===== config.mk =====
export PLATFORM = asap7
export DESIGN_NAME = modulo_controlador_jogo
export DESIGN_NICKNAME = d
export VERILOG_FILES = /design/src/rtl/modulo_controlador_jogo.sv
export SDC_FILE = /design/constraint.sdc
export NUM_CORES = 1
export LEC_CHECK = 0
export ABC_AREA = 1
export BUFFER_PORTS_ARGS = -buffer_cell BUFx3_ASAP7_75t_R
export CAP_MARGIN = 20
export CELL_PAD_IN_SITES_DETAIL_PLACEMENT = 1
export CELL_PAD_IN_SITES_GLOBAL_PLACEMENT = 1
export CORE_MARGIN = 2
export CORE_UTILIZATION = 47
export CORNER = TC
export CTS_CLUSTER_SIZE = 14
export DETAILED_ROUTE_END_ITERATION = 7
export PLACE_DENSITY = 0.78
export RECOVER_POWER = 50
export SYNTH_ARGS = -nofsm -noshare
export SYNTH_HDL_FRONTEND = slang
export SYNTH_SLANG_ARGS = --single-unit

===== constraint.sdc =====
# times in ps, capacitances in fF
create_clock -name clk -period 270 [get_ports clk]
set_input_delay 54 -clock clk [delete_from_list [all_inputs] [get_ports clk]]
set_output_delay 54 -clock clk [all_outputs]
set_load 10 [all_outputs]

===== src/rtl/modulo_controlador_jogo.sv =====
// Naval-battle sequencer: debounced confirm button, CLEAR/POSITION/ATTACK/END flow, scoring.
// Optional feature SHOT_LIMIT_EN: a game is lost when MAX_SHOTS shots are taken without sinking the ship.
//
//  state | meaning
//  IDLE  | waiting for POSITION mode, or ATTACK once a ship is placed
//  POS   | accepting ship-cell placements
//  ATK   | accepting shots; board locked
//  END   | game finished; only CLEAR leaves
module modulo_controlador_jogo #(
    parameter int DEB_CYCLES = 250000,
    parameter int SHIP_CELLS = 3,
    parameter int MAX_SHOTS  = 20
) (
    input  logic       clk,
    input  logic       clr,
    input  logic       btn,
    input  logic [1:0] mode,
    input  logic [5:0] coord,
    input  logic       hit_in,
    input  logic       at_done,
    output logic       po_load,
    output logic       at_write,
    output logic       mtx_clr,
    output logic       err,
    output logic [1:0] state,
    output logic [3:0] hits,
    output logic [4:0] shots,
    output logic       game_over,
    output logic       win
);

    typedef enum logic [1:0] {
        S_IDLE = 2'b00,
        S_POS  = 2'b01,
        S_ATK  = 2'b10,
        S_END  = 2'b11
    } state_t;

    localparam logic [1:0] M_CLEAR = 2'b00;
    localparam logic [1:0] M_ATK   = 2'b01;
    localparam logic [1:0] M_POS   = 2'b10;

    localparam int CW = $clog2(DEB_CYCLES + 1);
    localparam logic [CW-1:0] DEB_LOAD = CW'(DEB_CYCLES - 1);
    localparam logic [3:0] SHIP_L = 4'(SHIP_CELLS);
    localparam logic [4:0] MAX_L  = 5'(MAX_SHOTS);

`ifdef SHOT_LIMIT_EN
    localparam bit LIM_EN = 1'b1;
`else
    localparam bit LIM_EN = 1'b0;
`endif

    state_t        st;
    logic          placed;
    logic          btn_m, btn_s;
    logic          level, level_d;
    logic [CW-1:0] deb_cnt;
    logic          press;
    logic          valid;

    assign state = st;
    assign press = level & ~level_d;
    assign valid = (coord[5:3] <= 3'd6) && (coord[2:0] <= 3'd4);

    // Down-counter reloads whenever the synced input agrees with the adopted level,
    // so any bounce back restarts the stability window.
    always_ff @(posedge clk or posedge clr) begin
        if (clr) begin
            btn_m   <= 1'b0;
            btn_s   <= 1'b0;
            level   <= 1'b0;
            level_d <= 1'b0;
            deb_cnt <= '0;
        end else begin
            btn_m   <= btn;
            btn_s   <= btn_m;
            level_d <= level;
            if (btn_s == level) begin
                deb_cnt <= DEB_LOAD;
            end else if (deb_cnt == '0) begin
                level   <= btn_s;
                deb_cnt <= DEB_LOAD;
            end else begin
                deb_cnt <= deb_cnt - 1'b1;
            end
        end
    end

    always_ff @(posedge clk or posedge clr) begin
        if (clr) begin
            st        <= S_IDLE;
            placed    <= 1'b0;
            po_load   <= 1'b0;
            at_write  <= 1'b0;
            mtx_clr   <= 1'b0;
            err       <= 1'b0;
            hits      <= '0;
            shots     <= '0;
            game_over <= 1'b0;
            win       <= 1'b0;
        end else begin
            po_load  <= 1'b0;
            at_write <= 1'b0;
            err      <= 1'b0;
            mtx_clr  <= 1'b0;
            if (mode == M_CLEAR) begin
                st        <= S_IDLE;
                placed    <= 1'b0;
                hits      <= '0;
                shots     <= '0;
                game_over <= 1'b0;
                win       <= 1'b0;
                mtx_clr   <= 1'b1;
            end else begin
                case (st)
                    S_IDLE: begin
                        if (mode == M_POS)
                            st <= S_POS;
                        else if (mode == M_ATK && placed)
                            st <= S_ATK;
                    end
                    S_POS: begin
                        if (press && !valid) begin
                            err <= 1'b1;
                        end else if (press && mode == M_POS) begin
                            po_load <= 1'b1;
                            placed  <= 1'b1;
                        end
                        if (mode == M_ATK && placed)
                            st <= S_ATK;
                    end
                    S_ATK: begin
                        // End checks run on counters already updated by the previous strobe.
                        if (hits == SHIP_L) begin
                            st        <= S_END;
                            game_over <= 1'b1;
                            win       <= 1'b1;
                        end else if (LIM_EN && shots == MAX_L) begin
                            st        <= S_END;
                            game_over <= 1'b1;
                        end else if (press && mode == M_ATK) begin
                            if (valid && !at_done) begin
                                at_write <= 1'b1;
                                if (shots != 5'h1F)
                                    shots <= shots + 5'd1;
                                if (hit_in && hits != 4'hF)
                                    hits <= hits + 4'd1;
                            end else begin
                                err <= 1'b1;
                            end
                        end
                    end
                    S_END: begin
                        st <= S_END;
                    end
                    default: st <= S_IDLE;
                endcase
            end
        end
    end

endmodule


===== asap7_excerpts/config.mk =====
# Some lines of asap7/config.mk
# The design's config.mk overrides what is set with ?=.
export DONT_USE_CELLS          = *x1p*_ASAP7* *xp*_ASAP7*
export DONT_USE_CELLS          += SDF* ICG*
export MIN_ROUTING_LAYER       ?= M2
export MIN_CLK_ROUTING_LAYER   ?= M4
export MAX_ROUTING_LAYER       ?= M7

===== asap7_excerpts/tech.lef =====
# Some lines of asap7/lef/asap7_tech_1x_201209.lef
LAYER M2
  TYPE ROUTING ;
  DIRECTION HORIZONTAL ;
  WIDTH 0.018 ;
  PITCH 0.045 0.036 ;
END M2
LAYER M3
  TYPE ROUTING ;
  DIRECTION VERTICAL ;
  PITCH 0.036 ;
  WIDTH 0.018 ;
END M3
LAYER M4
  TYPE ROUTING ;
  DIRECTION HORIZONTAL ;
  PITCH 0.048 ;
  WIDTH 0.024 ;
END M4
LAYER M5
  TYPE ROUTING ;
  DIRECTION VERTICAL ;
  PITCH 0.048 ;
  WIDTH 0.024 ;
END M5
LAYER M6
  TYPE ROUTING ;
  DIRECTION HORIZONTAL ;
  PITCH 0.064 ;
  WIDTH 0.032 ;
END M6
LAYER M7
  TYPE ROUTING ;
  DIRECTION VERTICAL ;
  PITCH 0.064 ;
  WIDTH 0.032 ;
  TYPE ROUTING ;
  DIRECTION VERTICAL ;
END M7
# Some lines of asap7/lef/asap7sc7p5t_28_R_1x_220121a.lef
SITE asap7sc7p5t
  CLASS CORE ;
  SIZE 0.054 BY 0.270 ;
END asap7sc7p5t

===== asap7_excerpts/setRC.tcl =====
# Some lines of asap7/setRC.tcl
# kohm/um and fF/um, for estimates until the routed wires are extracted.
set_layer_rc -layer M2 -resistance 4.62311E-02 -capacitance 1.84542E-01
set_layer_rc -layer M3 -resistance 3.63251E-02 -capacitance 1.53955E-01
set_layer_rc -layer M4 -resistance 2.03083E-02 -capacitance 1.89434E-01
set_layer_rc -layer M5 -resistance 1.93005E-02 -capacitance 1.71593E-01
set_layer_rc -layer M6 -resistance 1.18619E-02 -capacitance 1.76146E-01
set_layer_rc -layer M7 -resistance 1.25311E-02 -capacitance 1.47030E-01
set_wire_rc -signal -resistance 3.23151E-02 -capacitance 1.73323E-01
set_wire_rc -clock -resistance 5.13971E-02 -capacitance 1.44549E-01

===== asap7_excerpts/cells.lib =====
/* Excerpt of the cell library that the flow read, with its values unchanged. Cells: for some kinds
   of gate, the type with the most instances after synthesis of the first run. It also covers part
   of the worst setup path after synthesis of the first run. Delay tables are given for some arcs of
   that path, cut to the rows and columns near its slews and loads. Units and nominal conditions,
   the same in each file, are given once. Everything else is left out. */
/* asap7/lib/NLDM/asap7sc7p5t_AO_RVT_TT_nldm_211120.lib.gz */
library (asap7sc7p5t_AO_RVT_TT_nldm_211120) {
  delay_model : table_lookup;
  capacitive_load_unit (1,ff);
  leakage_power_unit : "1pW";
  time_unit : "1ps";
  voltage_unit : "1V";
  input_threshold_pct_fall : 50;
  input_threshold_pct_rise : 50;
  nom_temperature : 25;
  nom_voltage : 0.7;
  output_threshold_pct_fall : 50;
  output_threshold_pct_rise : 50;
  slew_lower_threshold_pct_fall : 10;
  slew_lower_threshold_pct_rise : 10;
  slew_upper_threshold_pct_fall : 90;
  slew_upper_threshold_pct_rise : 90;
  operating_conditions (PVT_0P7V_25C) {
    process : 1;
    temperature : 25;
    voltage : 0.7;
  }
  lu_table_template (delay_template_7x7_x1) {
    variable_1 : input_net_transition;
    variable_2 : total_output_net_capacitance;
  }
  cell (AOI21x1_ASAP7_75t_R) {
    area : 0.11664;
    pin (Y) {
      direction : output;
      function : "(!A1 * !B) + (!A2 * !B)";
      timing () {
        related_pin : "A1";
        timing_sense : negative_unate;
        timing_type : combinational;
        cell_rise (delay_template_7x7_x1) {
          index_1 ("20, 40");
          index_2 ("0.36, 0.72");
          values ( \
            "11.3523, 13.1862", \
            "14.0244, 16.2676" \
          );
        }
      }
    }
    pin (A1) {
      direction : input;
      capacitance : 1.11252;
    }
    pin (A2) {
      direction : input;
      capacitance : 0.963289;
    }
    pin (B) {
      direction : input;
      capacitance : 1.13437;
    }
  }
}
/* asap7/lib/NLDM/asap7sc7p5t_INVBUF_RVT_TT_nldm_220122.lib.gz */
library (asap7sc7p5t_INVBUF_RVT_TT_nldm_211120) {
  lu_table_template (delay_template_7x7_x1) {
    variable_1 : input_net_transition;
    variable_2 : total_output_net_capacitance;
  }
  cell (INVx1_ASAP7_75t_R) {
    area : 0.04374;
    leakage_power () {
      value : 51.1588;
    }
    pin (Y) {
      direction : output;
      function : "!A";
      timing () {
        related_pin : "A";
        timing_sense : negative_unate;
        timing_type : combinational;
        cell_rise (delay_template_7x7_x1) {
          index_1 ("10, 20, 40");
          index_2 ("11.52, 23.04");
          values ( \
            "51.4415, 96.774", \
            "55.0418, 100.506", \
            "62.513, 107.798" \
          );
        }
      }
    }
    pin (A) {
      direction : input;
      capacitance : 0.619928;
    }
  }
}
/* asap7/lib/NLDM/asap7sc7p5t_OA_RVT_TT_nldm_211120.lib.gz */
library (asap7sc7p5t_OA_RVT_TT_nldm_211120) {
  lu_table_template (delay_template_7x7_x1) {
    variable_1 : input_net_transition;
    variable_2 : total_output_net_capacitance;
  }
  cell (OAI21x1_ASAP7_75t_R) {
    area : 0.11664;
    pin (Y) {
      direction : output;
      function : "(!A1 * !A2) + (!B)";
      timing () {
        related_pin : "A2";
        timing_sense : negative_unate;
        timing_type : combinational;
        cell_fall (delay_template_7x7_x1) {
          index_1 ("10, 20, 40, 80");
          index_2 ("0.72, 1.44");
          values ( \
            "9.15038, 11.2579", \
            "11.1191, 13.4981", \
            "14.0621, 16.9359", \
            "17.9028, 21.7487" \
          );
        }
      }
    }
    pin (A1) {
      direction : input;
      capacitance : 1.1124;
    }
    pin (A2) {
      direction : input;
      capacitance : 0.952497;
    }
    pin (B) {
      direction : input;
      capacitance : 1.25069;
    }
  }
}
/* asap7/lib/NLDM/asap7sc7p5t_SEQ_RVT_TT_nldm_220123.lib */
library (asap7sc7p5t_SEQ_RVT_TT_nldm_220123) {
  cell (DFFASRHQNx1_ASAP7_75t_R) {
    area : 0.37908;
    leakage_power () {
      value : 288.555;
    }
    pin (QN) {
      direction : output;
      function : "IQN";
    }
    pin (CLK) {
      direction : input;
      capacitance : 0.462899;
    }
    pin (D) {
      direction : input;
      capacitance : 0.561679;
    }
    pin (RESETN) {
      direction : input;
      capacitance : 0.73979;
    }
    pin (SETN) {
      direction : input;
      capacitance : 1.07945;
    }
    ff (IQN,IQNN) {
      clear : "!SETN";
      clocked_on : "CLK";
      next_state : "!D";
      preset : "!RESETN";
    }
  }
}
/* asap7/lib/NLDM/asap7sc7p5t_SIMPLE_RVT_TT_nldm_211120.lib.gz */
library (asap7sc7p5t_SIMPLE_RVT_TT_nldm_211120) {
  lu_table_template (delay_template_7x7_x1) {
    variable_1 : input_net_transition;
    variable_2 : total_output_net_capacitance;
  }
  cell (NAND2x1_ASAP7_75t_R) {
    area : 0.08748;
    leakage_power () {
      value : 91.2355;
    }
    pin (Y) {
      direction : output;
      function : "(!A) + (!B)";
    }
    pin (A) {
      direction : input;
      capacitance : 0.990183;
    }
    pin (B) {
      direction : input;
      capacitance : 0.990331;
    }
  }
  cell (NOR2x1_ASAP7_75t_R) {
    area : 0.08748;
    leakage_power () {
      value : 82.0628;
    }
    pin (Y) {
      direction : output;
      function : "(!A * !B)";
      timing () {
        related_pin : "B";
        timing_sense : negative_unate;
        timing_type : combinational;
        cell_fall (delay_template_7x7_x1) {
          index_1 ("80, 160, 320");
          index_2 ("1.44, 2.88, 5.76");
          values ( \
            "25.9605, 35.1044, 48.7026", \
            "34.8514, 47.2917, 66.0905", \
            "47.0843, 63.6853, 89.4632" \
          );
        }
      }
    }
    pin (A) {
      direction : input;
      capacitance : 1.00136;
    }
    pin (B) {
      direction : input;
      capacitance : 1.01718;
    }
  }
}

# Use of the excerpt's cells after synthesis of the first run
# lib_cell n area_um2
set synth_cells_by_type {}
lappend synth_cells_by_type {DFFASRHQNx1 39 14.784}
lappend synth_cells_by_type {INVx1 34 1.487}
lappend synth_cells_by_type {NOR2x1 21 1.837}
lappend synth_cells_by_type {NAND2x1 18 1.575}
lappend synth_cells_by_type {OAI21x1 13 1.516}
lappend synth_cells_by_type {AOI21x1 11 1.283}
lappend synth_cells_by_type {{types not in the excerpt (20)} 91 10.600}
lappend synth_cells_by_type {total 227 33.082}

# Worst setup path after synthesis of the first run, arc by arc
# No wires, ideal clock.
dict set report synth_path_start {
  path_kind {register to register}
  launch_clk_at_ps 0.0
}
# lib_cell pins edge_in_out in_slew_ps load_cap_fF arc_delay_ps out_arrival_ps
set synth_arcs {}
lappend synth_arcs {DFFASRHQNx1 {CLK -> QN} {rise -> fall} 0.0 3.12 66.6 66.6}
lappend synth_arcs {INVx1 {A -> Y} {fall -> rise} 39.7 11.61 62.7 129.3}
lappend synth_arcs {NOR2x1 {B -> Y} {rise -> fall} 104.4 1.79 31.2 160.5}
lappend synth_arcs {OAI21x1 {B -> Y} {fall -> rise} 34.1 2.60 19.0 179.5}
lappend synth_arcs {NOR2x2 {B -> Y} {rise -> fall} 31.5 5.79 23.7 203.2}
lappend synth_arcs {NAND2x2 {B -> Y} {fall -> rise} 26.8 4.76 23.1 226.2}
lappend synth_arcs {OAI21x1 {A2 -> Y} {rise -> fall} 33.0 1.11 14.5 240.7}
lappend synth_arcs {AOI21x1 {A1 -> Y} {fall -> rise} 30.0 0.56 13.8 254.6}
dict set report synth_capture {
  t_arrival_ps 254.6
  required_ps 242.7
  path_slack_ps -11.9
}

==> impl_results.md, run 1 <==
* Htree depth at 2
* FMAX at 3850 MHz
* Skew final at 4.71 ps
* Setup TNS at 0 ps
* Number of detailed-route iterations in the first pass at 5
* Worst-path fanout max at 9
* Cell taking the most area after synthesis: DFFASRHQNx1
* Initial Utilization at 0.491
* Vias in the first global route at 2027
* Net Sw Frac at 0.321
* Worst Setup SP: deb_cnt[8]$_DFF_PP0_
* Final total power at 0.250 mW
* Wl on M2 at 205 µm
* Crit-path leading delay family: simple AND/OR/NAND/NOR gates
* Multi-input gate area at 15.9 µm²
* Fillers at 521
* Root Buffer: BUFx2
* Max Cap Viol at 0
* Syn Inst Count at 227
* Simple-Gate Fraction of Synth Area at 0.316
* Mean Syn Cell Area at 0.146 µm²
* Status: completed
* PD cells at 6150 nW/µm²
* Die ar. at 153 µm²
* Arrival time worst endpoint at 297 ps
* Worst Tran Pin Value at 172 ps
* WL per Instance at 1.56 µm
* GPL Wtd Cong at 0.574
* Area Overhead vs Synth at 22.8%
* Total grt overflow at 0
* Tot GR Track Use at 0.0490
* ANT nets after route at 0
* Combinational Power Share at 0.142
* Worst-skew pair later-pin latency at 53 ps
* Reg clk slew, reported paths at 35 ps
* Max-slew violations at 0
* Yosys warns at 1
* Xor and xnor area share after synthesis at 0.0485
* Hold crit path type: in -> reg
* Worst VDD drop at 2.18 mV
* Critical path's largest stage delay at 78 ps
* Critical Path Sink Type: flop
* Compound-Gate Fraction of Synth Area at 0.117
* Seq pwr share at 0.457
* DP Wirelength at 473 µm
* Number of synthesized register bits at 39
* Leakage at 31.6 nW
* Nets at 325
* Drt total wl at 582 µm
* Wire length on M4 at 43 µm
* Adder-Cell Fraction of Synth Area at 0
* Ratio of cells with drive above 1 in the final layout at 0.330
* Share of synthesized area occupied by flip-flops and latches at 0.447
* Largest net degree at the start of global routing at 40
* Fin area at 40.6 µm²
* Share of the synthesized area in the top cell type at 0.447
* Slowest CP cell: DFFASRHQNx1
* Sink Count at 39
* Ant. Diodes at 0
* Routed wl M3 at 309 µm
* Int Pwr at 0.170 mW
* Post-DP Area at 39.6 µm²
* Drc violations at 0
* First-pass GRT wire length at 970 µm
* Slew HR at 0.463
* Worst r2r src: deb_cnt[8]$_DFF_PP0_
* Period minus WS final at 260 ps
* Via count at 2091
* Clock Power Share at 0.401
* Die width at 12.4 µm
* Bufs on Longest Clock Path at 2
* CTS buffer count at 5
* Path type of the worst setup path: reg -> reg
* TritonCTS clock tree: done
* FP Rows at 30
* I/O Pins at 30
* Die Y-Extent at 12.4 µm
* Core Region at 67.4 µm²
* Detailed Route Iter0 Violations at 49
* Req. time, crit path at 307 ps
* Crit path cell chain: NAND2x2, NOR2x1, NAND2x1, NOR3x2, NOR2x2, AND2x2
* I/O Buffers at 29
* Post-DR vias/cell at 5.62
* HP Start: btn
* FF+latch area at 14.8 µm²
* Crit path buffers/inverters at 0
* Fin crit share at 0.963
* # setup viols final at 0
* Syn Std Cell Area at 33.1 µm²
* Endpoints failing hold at 0
* Ranking of synthesized cells by area: DFFASRHQNx1 45%, NAND3x1 6.3%, NOR2x1 5.6%
* Post-CTS resize count at 0
* P_sw at 0.0801 mW
* Largest family of logic cells by synthesized area: simple AND/OR/NAND/NOR gates
* Worst Setup Start Kind: flop
* Synth unique cells at 26
## cell usage in the layout (no fill, tap or decap), types with 2 or more instances in the layout
| cell | n |
|---|---|
| OA21x2 | 7 |
| OR3x1 | 5 |
| NOR2x1 | 21 |
| AO21x1 | 4 |
| NAND2x1 | 18 |
| NAND3x1 | 13 |
| INVx2 | 10 |
| OAI21x1 | 13 |
| TIEHIx1 | 39 |
| NOR3x1 | 2 |
| NOR2x2 | 7 |
| XOR2x2 | 9 |
| DFFASRHQNx1 | 39 |
| INVx1 | 33 |
| AOI21x1 | 11 |
| AND2x2 | 11 |
| BUFx2 | 10 |
| BUFx3 | 38 |
| NAND2x2 | 5 |
| AND3x1 | 10 |
## worst reg2reg max path: stages, from the launching register on
cell,delay [ps]
DFFASRHQNx1,78
NAND2x2,24
NOR2x1,22
NAND2x1,33
NOR3x2,26
NOR2x2,31
AND2x2,31
## kinds of logic (layout without fill, tap and decap cells)
family | after synthesis | count (layout)
flip-flops | 39 | 39
buffers and inverters | 46 | 93
AND/OR/NAND/NOR | 96 | 96
AO/OA/AOI/OAI | 35 | 35
XOR/XNOR | 10 | 10
other | 1 | 39
## sequential cells by signal, indices dropped and copies added, names as in the netlist
signal	flops
shots	5
level	1
err	1
at_write	1
hits	4
btn_s	1
state	2
mtx_clr	1
deb_cnt	18
level_d	1
win	1
placed	1
btn_m	1
po_load	1
## synthesized netlist by cell type
library cell	number
INVx2	9
NOR2x2	7
NOR3x2	1
XNOR2x2	1
BUFx6f	1
NAND2x2	5
NOR2x1	21
OAI21x1	13
AO21x1	4
OA21x2	7
BUFx3	1
AND4x1	1
XOR2x2	9
AOI21x1	11
INVx1	34
AND3x1	10
NAND3x1	13
AND4x2	1
NOR3x1	2
NAND2x1	18
OR2x4	1
DFFASRHQNx1	39
BUFx2	1
AND2x2	11
TIEHIx1	1
OR3x1	5
## worst paths after layout
path	endpoint	slack, ps	cells after the start
max reg2reg	deb_cnt[6]$_DFF_PP0_	10	6
min reg2reg	btn_s$_DFF_PP0_	43	1
min in group asynchronous	po_load$_DFF_PP0_	52	3
min	btn_m$_DFF_PP0_	12	2
max	deb_cnt[6]$_DFF_PP0_	10	6
max in group asynchronous	shots[1]$_DFFE_PP0P_	180	3
## stage by stage
stage / setup slack, ps / hold slack (ps) / instances / utilization
after detailed placement: 9.16 / 48.3 / 361 / 0.588
after CTS: 3.55 / 8.92 / 369 / 0.600
after global routing: -0.365 / 7.35 / 372 / 0.603
final: 9.94 / 12.3 / 372 / 0.603
after global placement: 14.4 / 47.8 / 361 / 0.588
after floorplan: 13.8 / 43.6 / 265 / -
## power groups by stage
stage / Sequential (mW) / Clock, mW / Combinational, mW
after detailed placement: 0.118 / 0 / 0.0344
after floorplan: 0.118 / 0 / 0.0250
after global routing: 0.114 / 0.107 / 0.0376
after CTS: 0.114 / 0.102 / 0.0347
after global placement: 0.118 / 0 / 0.0342
final: 0.114 / 0.100 / 0.0355
## metal layers
metal,vias to the layer above,GRT usage,part of all wire
M1,832,-,-
M2,1170,0.0954,0.35
M3,67,0.105,0.53
M4,22,0.0209,0.074
M5,0,0.0174,0.041
M6,0,0,0
M7,-,0,0
## final cells by class
class	count	area share
clock buffer	7	0.0183
inverter	43	0.0499
multi-input combinational	141	0.392
sequential	39	0.364
tap	60	0.0431
tie	39	0.0420
timing repair buffer	43	0.0908
## what timing repair did
| item | CTS | global route |
|---|---|---|
| hold buffers | 1 | 0 |
| setup buffers | 0 | 3 |
| endpoints found under the setup margin | 0 | 9 |
| endpoints found under the hold margin | 1 | 0 |
Note: power is estimated with default switching activity, not from simulation.
==> inputs of run 2 (changes only) <==
==> constraint.sdc (replaced) <==
# times in ps, capacitances in fF
create_clock -name clk -period 270 [get_ports clk]
set_input_delay 40.5 -clock clk [delete_from_list [all_inputs] [get_ports clk]]
set_output_delay 40.5 -clock clk [all_outputs]
set_load 10 [all_outputs]
==> run 2 against run 1 <==
- global-route usage grew 0.056 points
- sequential cell count is the same
- power grew 2.1%
- sequential share of layout area shrank 0.19 points
- critical endpoint is now deb_cnt[14]$_DFF_PP0_
==> impl_results.md, run 2 (same netlist as run 1, synthesis figures left out) <==
* Fin crit share at 0.960 (-0.00290)
* Crit-path leading delay family: simple AND/OR/NAND/NOR gates
* R2R setup slack at 11 ps (about the same)
* Status: completed
* FF-to-FF path depth at 6 (unchanged)
* Skew final at 4.55 ps (-0.161 ps)
* Req. time, crit path at 304 ps (-2 ps)
* Worst VDD drop at 1.96 mV (-10%)
* Tot GR Track Use at 0.0495 (+0.000559)
* Max-slew violations at 0 (unchanged)
* Ant. Diodes at 0 (unchanged)
* Most used cell, CP: NOR2x2
* Critical Path Sink Type: flop
* Crit path cell chain: NAND2x2, NOR2x2, NAND2x1, NOR2x2, AO21x1, NAND3x1
* First-pass GRT wire length at 983 µm (+1.3%)
* Bufs on Longest Clock Path at 2 (unchanged)
* TritonCTS clock tree: done
* Largest net degree at the start of global routing at 40 (unchanged)
* Multi-input gate area at 16.0 µm² (+0.55%)
* Inst Count DP at 362 (+0.28%)
* ANT nets after route at 0 (unchanged)
* Detailed Route Iter0 Violations at 70 (+43%)
* GPL Wtd Cong at 0.561 (-2.2%)
* Max Cap Viol at 0 (unchanged)
* Most frequent cells in the layout: 39 x DFFASRHQNx1, 39 x TIEHIx1, 37 x BUFx3, 33 x INVx1, 22 x NOR2x1
* Initial Utilization at 0.491 (unchanged)
* Vias in the first global route at 2088 (+3.0%)
* Min-Delay Endpoint: po_load$_DFF_PP0_
* Hold path cells at 3 (+1)
* FMAX at 3860 MHz (+0.30%)
* Post-CTS resize count at 0 (unchanged)
* Fillers at 510 (-2.1%)
* WL per Instance at 1.57 µm (+0.22%)
* Crit path buffers/inverters at 0 (unchanged)
* Unrepaired setup endpoints after global routing: no
* Register with the most flip-flops: deb_cnt
* Critical path's largest stage delay at 81 ps (+2 ps)
* Number of flip-flops in the largest register at 18 (unchanged)
* Via count at 2051 (-1.9%)
* Drt total wl at 588 µm (+1.0%)
* Nets at 327 (+0.62%)
* Reg clk slew, reported paths at 37 ps (+2 ps)
* FF+latch area at 14.8 µm² (unchanged)
* Setup TNS at 0 ps (unchanged)
* Arrival time worst endpoint at 294 ps (-3 ps)
* Worst-skew pair later-pin latency at 54 ps (about the same)
* Ratio of cells with drive above 1 in the final layout at 0.333 (+0.00321)
* I/O Pins at 30 (unchanged)
* PD cells at 6250 nW/µm² (+1.6%)
* Endpoints failing hold at 0 (unchanged)
* Number of detailed-route iterations in the first pass at 5 (unchanged)
* Worst r2r src: deb_cnt[0]$_DFF_PP0_
* Sink Count at 39 (unchanged)
* FP Rows at 30 (unchanged)
* Die width at 12.4 µm (unchanged)
* Slowest CP cell: DFFASRHQNx1
* HP Start: mode[0]
* Leakage at 31.7 nW (+0.38%)
* # setup viols final at 0 (unchanged)
* Htree depth at 2 (unchanged)
* I/O Buffers at 29 (unchanged)
* Slew HR at 0.466 (+0.00306)
* Total grt overflow at 0 (unchanged)
* Worst Tran Pin Value at 171 ps (-0.978 ps)
* Root Buffer: BUFx2
* Drc violations at 0 (unchanged)
* Biggest regs: deb_cnt: 18 flops, shots: 5 flops, hits: 4 flops
* Area Overhead vs Synth at 23.5%
* Non-filler cells in the finished layout at 375 (+0.81%)
* Die ar. at 153 µm² (unchanged)
* DP Wirelength at 471 µm (-0.61%)
* Worst Setup Start Kind: flop
* Hold crit path type: in -> reg
* Reg-to-Reg End: deb_cnt[14]$_DFF_PP0_
* Post-DR vias/cell at 5.47 (-2.7%)
* Path type of the worst setup path: reg -> reg
* CTS buffer count at 5 (unchanged)
* Worst-path fanout max at 8 (-1)
* Core Region at 67.4 µm² (unchanged)
* Die Y-Extent at 12.4 µm (unchanged)
* Period minus WS final at 259 ps (-0.784 ps)
==> run 2: cell type report <==
| type | instances | share of cell area |
|---|---|---|
| Sequential cell | 39 | 0.362 |
| Timing Repair Buffer | 44 | 0.0917 |
| Tap cell | 60 | 0.0428 |
| Inverter | 43 | 0.0496 |
| Multi-Input combinational cell | 142 | 0.392 |
| Clock inverter | 1 | 0.00178 |
| Clock buffer | 7 | 0.0182 |
| Tie cell | 39 | 0.0418 |
==> run 2: how the worst max path moves through the flow <==
| stage | startpoint | endpoint | slack, ps | cells past startpoint |
|---|---|---|---|---|
| 6_report | deb_cnt[0]$_DFF_PP0_ | deb_cnt[14]$_DFF_PP0_ | 11 | 6 |
| 3_5_place_dp | deb_cnt[0]$_DFF_PP0_ | deb_cnt[13]$_DFF_PP0_ | 10 | 7 |
| 2_1_floorplan | hits[3]$_DFFE_PP0P_ | hits[0]$_DFFE_PP0P_ | 14 | 5 |
| 4_1_cts | deb_cnt[0]$_DFF_PP0_ | deb_cnt[13]$_DFF_PP0_ | 2 | 7 |
| 3_3_place_gp | deb_cnt[0]$_DFF_PP0_ | deb_cnt[14]$_DFF_PP0_ | 15 | 6 |
| 5_1_grt | deb_cnt[0]$_DFF_PP0_ | deb_cnt[14]$_DFF_PP0_ | 0.4 | 6 |
==> run 2: worst min-delay path: cells and delay by family <==
kind	cells	cell delay, ps
buffers and inverters	2	23
and+or+nand+nor	1	19
==> run 2: power breakdown <==
| part | leakage (nW) | switching, mW | internal (mW) |
|---|---|---|---|
| logic | 24.5 | 0.0240 | 0.0114 |
| registers | 6.23 | 0.00277 | 0.111 |
| clock network | 0.964 | 0.0574 | 0.0483 |
==> run 2: timing repair <==
item                                   CTS  global route
setup endpoints to repair                0             9
hold buffers                             2             1
setup buffers                            0             1
endpoints found under the hold margin    1             1
==> run 2: stage by stage <==
step | worst slack, ps | hold slack (ps) | cell area (µm²) | power, mW | util
finish | 10.7 | 8.21 | 40.9 | 0.255 | 0.606
global route | 0.386 | 5.06 | 40.9 | 0.265 | 0.606
CTS | 1.79 | 0.963 | 40.7 | 0.257 | 0.604
detailed placement | 10.2 | 44.7 | 39.7 | 0.153 | 0.589
global placement | 14.9 | 44.7 | 39.7 | 0.152 | 0.589
floorplan | 13.8 | 30.1 | 34.8 | 0.143 | -
==> run 2: per-layer routing <==
metal  part of all wire  wire length (µm)  GRT usage  vias to the layer above
M1                    -                 -          -                      838
M2                 0.38               223     0.0990                     1125
M3                 0.52               306      0.105                       66
M4                0.070                41     0.0228                       22
M5                0.031                18     0.0137                        0
M6                    0                 0          0                        0
M7                    0                 0          0                        -
==> inputs of run 3 (changes only) <==
CELL_PAD_IN_SITES_DETAIL_PLACEMENT = not set   (was 1)
CELL_PAD_IN_SITES_GLOBAL_PLACEMENT = not set   (was 1)
CORE_UTILIZATION = 58   (was 47)
==> run 3 against run 2 <==
- count of clock-buffer cells in the layout stayed put
- global-route usage increased by 0.21 points
- non-clock buffer count fell by 3
- critical path depth is the same
- highest routed layer unchanged
- final area decreased by 1.5%
- sequential cell count unchanged
==> impl_results.md, run 3 (same netlist as run 1, synthesis figures left out) <==
* Status: completed
* Endpoints failing hold at 0 (unchanged)
* Sink Count at 39 (unchanged)
* R2R setup slack at 11 ps (about the same)
* FMAX at 3860 MHz (about the same)
* Crit-path leading delay family: simple AND/OR/NAND/NOR gates
* PD cells at 6200 nW/µm² (-0.81%)
* Worst Tran Pin Value at 168 ps (-3.28 ps)
* CTS buffer count at 5 (unchanged)
* Post-CTS resize count at 0 (unchanged)
* Drt total wl at 528 µm (-10%)
* Crit path buffers/inverters at 0 (unchanged)
* Register with the most flip-flops: deb_cnt
* Reg-to-Reg End: deb_cnt[8]$_DFF_PP0_
* Worst-path fanout max at 9 (+1)
* Fin crit share at 0.960 (about the same)
* Crit path cell chain: NAND2x2, NOR2x2, NAND2x2, NOR3x2, NOR2x2, OA21x2
* Bufs on Longest Clock Path at 2 (unchanged)
* Die ar. at 133 µm² (-13%)
* Path type of the worst setup path: reg -> reg
* Max-slew violations at 0 (unchanged)
* Critical path's largest stage delay at 78 ps (-2 ps)
* Vias in the first global route at 1973 (-5.5%)
* Root Buffer: BUFx2
* Req. time, crit path at 307 ps (+3 ps)
* Die Y-Extent at 11.6 µm (-6.8%)
* Post-DP Area at 39.4 µm² (-0.88%)
* Fin area at 40.3 µm² (-1.5%)
* Worst-skew pair later-pin latency at 53 ps (about the same)
* DP Wirelength at 428 µm (-9.1%)
* Slowest CP cell: DFFASRHQNx1
* Detailed Route Iter0 Violations at 65 (-7.1%)
* Slew HR at 0.476 (+0.0102)
* Htree depth at 2 (unchanged)
* Max Cap Viol at 0 (unchanged)
* Worst Setup Start Kind: flop
* Area Overhead vs Synth at 21.7%
* Number of flip-flops in the largest register at 18 (unchanged)
* Via count at 2041 (-0.49%)
* TritonCTS clock tree: done
* Post-DR vias/cell at 5.61 (+2.5%)
* Initial Utilization at 0.609 (+0.118)
* Tot GR Track Use at 0.0516 (+0.00208)
* Number of detailed-route iterations in the first pass at 4 (-1)
* FP Rows at 27 (-10%)
* FF-to-FF path depth at 6 (unchanged)
* Min-Delay Endpoint: po_load$_DFF_PP0_
* Hold path cells at 2 (-1)
* Reg clk slew, reported paths at 34 ps (-3 ps)
* Setup TNS at 0 ps (unchanged)
* I/O Pins at 30 (unchanged)
* Arrival time worst endpoint at 296 ps (+3 ps)
* Core Region at 54.3 µm² (-19%)
* Skew final at 4.71 ps (+0.160 ps)
* GPL Wtd Cong at 0.573 (+2.1%)
* Worst VDD drop at 2.04 mV (+4.0%)
* WL per Instance at 1.45 µm (-7.5%)
* Ant. Diodes at 0 (unchanged)
* Largest net degree at the start of global routing at 40 (unchanged)
* HP Start: mode[1]
* Drc violations at 0 (unchanged)
* Critical Path Sink Type: flop
* Total grt overflow at 0 (unchanged)
* Unrepaired setup endpoints after global routing: no
* I/O Buffers at 29 (unchanged)
* Biggest regs: deb_cnt: 18 flops, shots: 5 flops, hits: 4 flops
* Period minus WS final at 259 ps (-0.0848 ps)
* First-pass GRT wire length at 911 µm (-7.3%)
* Most frequent cells in the layout: 39 x DFFASRHQNx1, 39 x TIEHIx1, 35 x BUFx3, 34 x INVx1, 21 x NOR2x1
* Worst r2r src: deb_cnt[1]$_DFF_PP0_
* Leakage at 31.0 nW (-2.0%)
* # setup viols final at 0 (unchanged)
* Ratio of cells with drive above 1 in the final layout at 0.323 (-0.0108)
* ANT nets after route at 0 (unchanged)
* Nets at 323 (-1.2%)
* Die width at 11.6 µm (-6.8%)
* Hold crit path type: in -> reg
## run 3: how the worst max path moves through the flow
stage | end | slack [ps] | startpoint | depth (start not counted)
6_report | deb_cnt[8]$_DFF_PP0_ | 11 | deb_cnt[1]$_DFF_PP0_ | 6
3_5_place_dp | deb_cnt[14]$_DFF_PP0_ | 11 | deb_cnt[0]$_DFF_PP0_ | 6
4_1_cts | deb_cnt[8]$_DFF_PP0_ | 6 | deb_cnt[0]$_DFF_PP0_ | 6
5_1_grt | deb_cnt[13]$_DFF_PP0_ | 2 | deb_cnt[1]$_DFF_PP0_ | 7
2_1_floorplan | hits[0]$_DFFE_PP0P_ | 14 | hits[3]$_DFFE_PP0P_ | 5
3_3_place_gp | deb_cnt[14]$_DFF_PP0_ | 15 | deb_cnt[0]$_DFF_PP0_ | 6
## run 3: where the power goes
group          internal (mW)  leakage [nW]  total, mW  switching [mW]
sequential             0.112          6.23      0.114         0.00276
clock                 0.0468         0.887      0.100          0.0535
combinational         0.0112          23.9     0.0349          0.0236
## run 3: metrics by stage
step	worst slack [ps]	power, mW	utilization	hold slack [ps]	std cells
floorplan	13.8	0.143	-	30.1	265
global placement	15.2	0.152	0.724	44.6	354
detailed placement	11.1	0.153	0.724	45.1	354
CTS	5.54	0.250	0.741	4.04	363
global route	2.26	0.259	0.741	0.975	364
finish	10.8	0.249	0.741	5.32	364
## run 3: per-layer routing
layer	routed length, µm	up-vias	part of all wire	track usage
M1	-	828	-	-
M2	185	1100	0.35	0.104
M3	284	92	0.54	0.110
M4	42	21	0.080	0.0221
M5	15	0	0.028	0.0136
M6	0	0	0	0
M7	0	-	0	0
## run 3: final cells by class
cell class	count	area [µm²]
Multi-Input combinational cell	141	15.9
Tie cell	39	1.71
Sequential cell	39	14.8
Tap cell	54	1.57
Timing Repair Buffer	41	3.50
Fill cell	299	14.1
Inverter	43	2.01
Clock buffer	7	0.744
## run 3: repair_timing
action	4_1_cts	5_1_grt
setup buffers	0	1
setup endpoints to repair	0	4
hold buffers	2	0
endpoints found under the hold margin	1	0
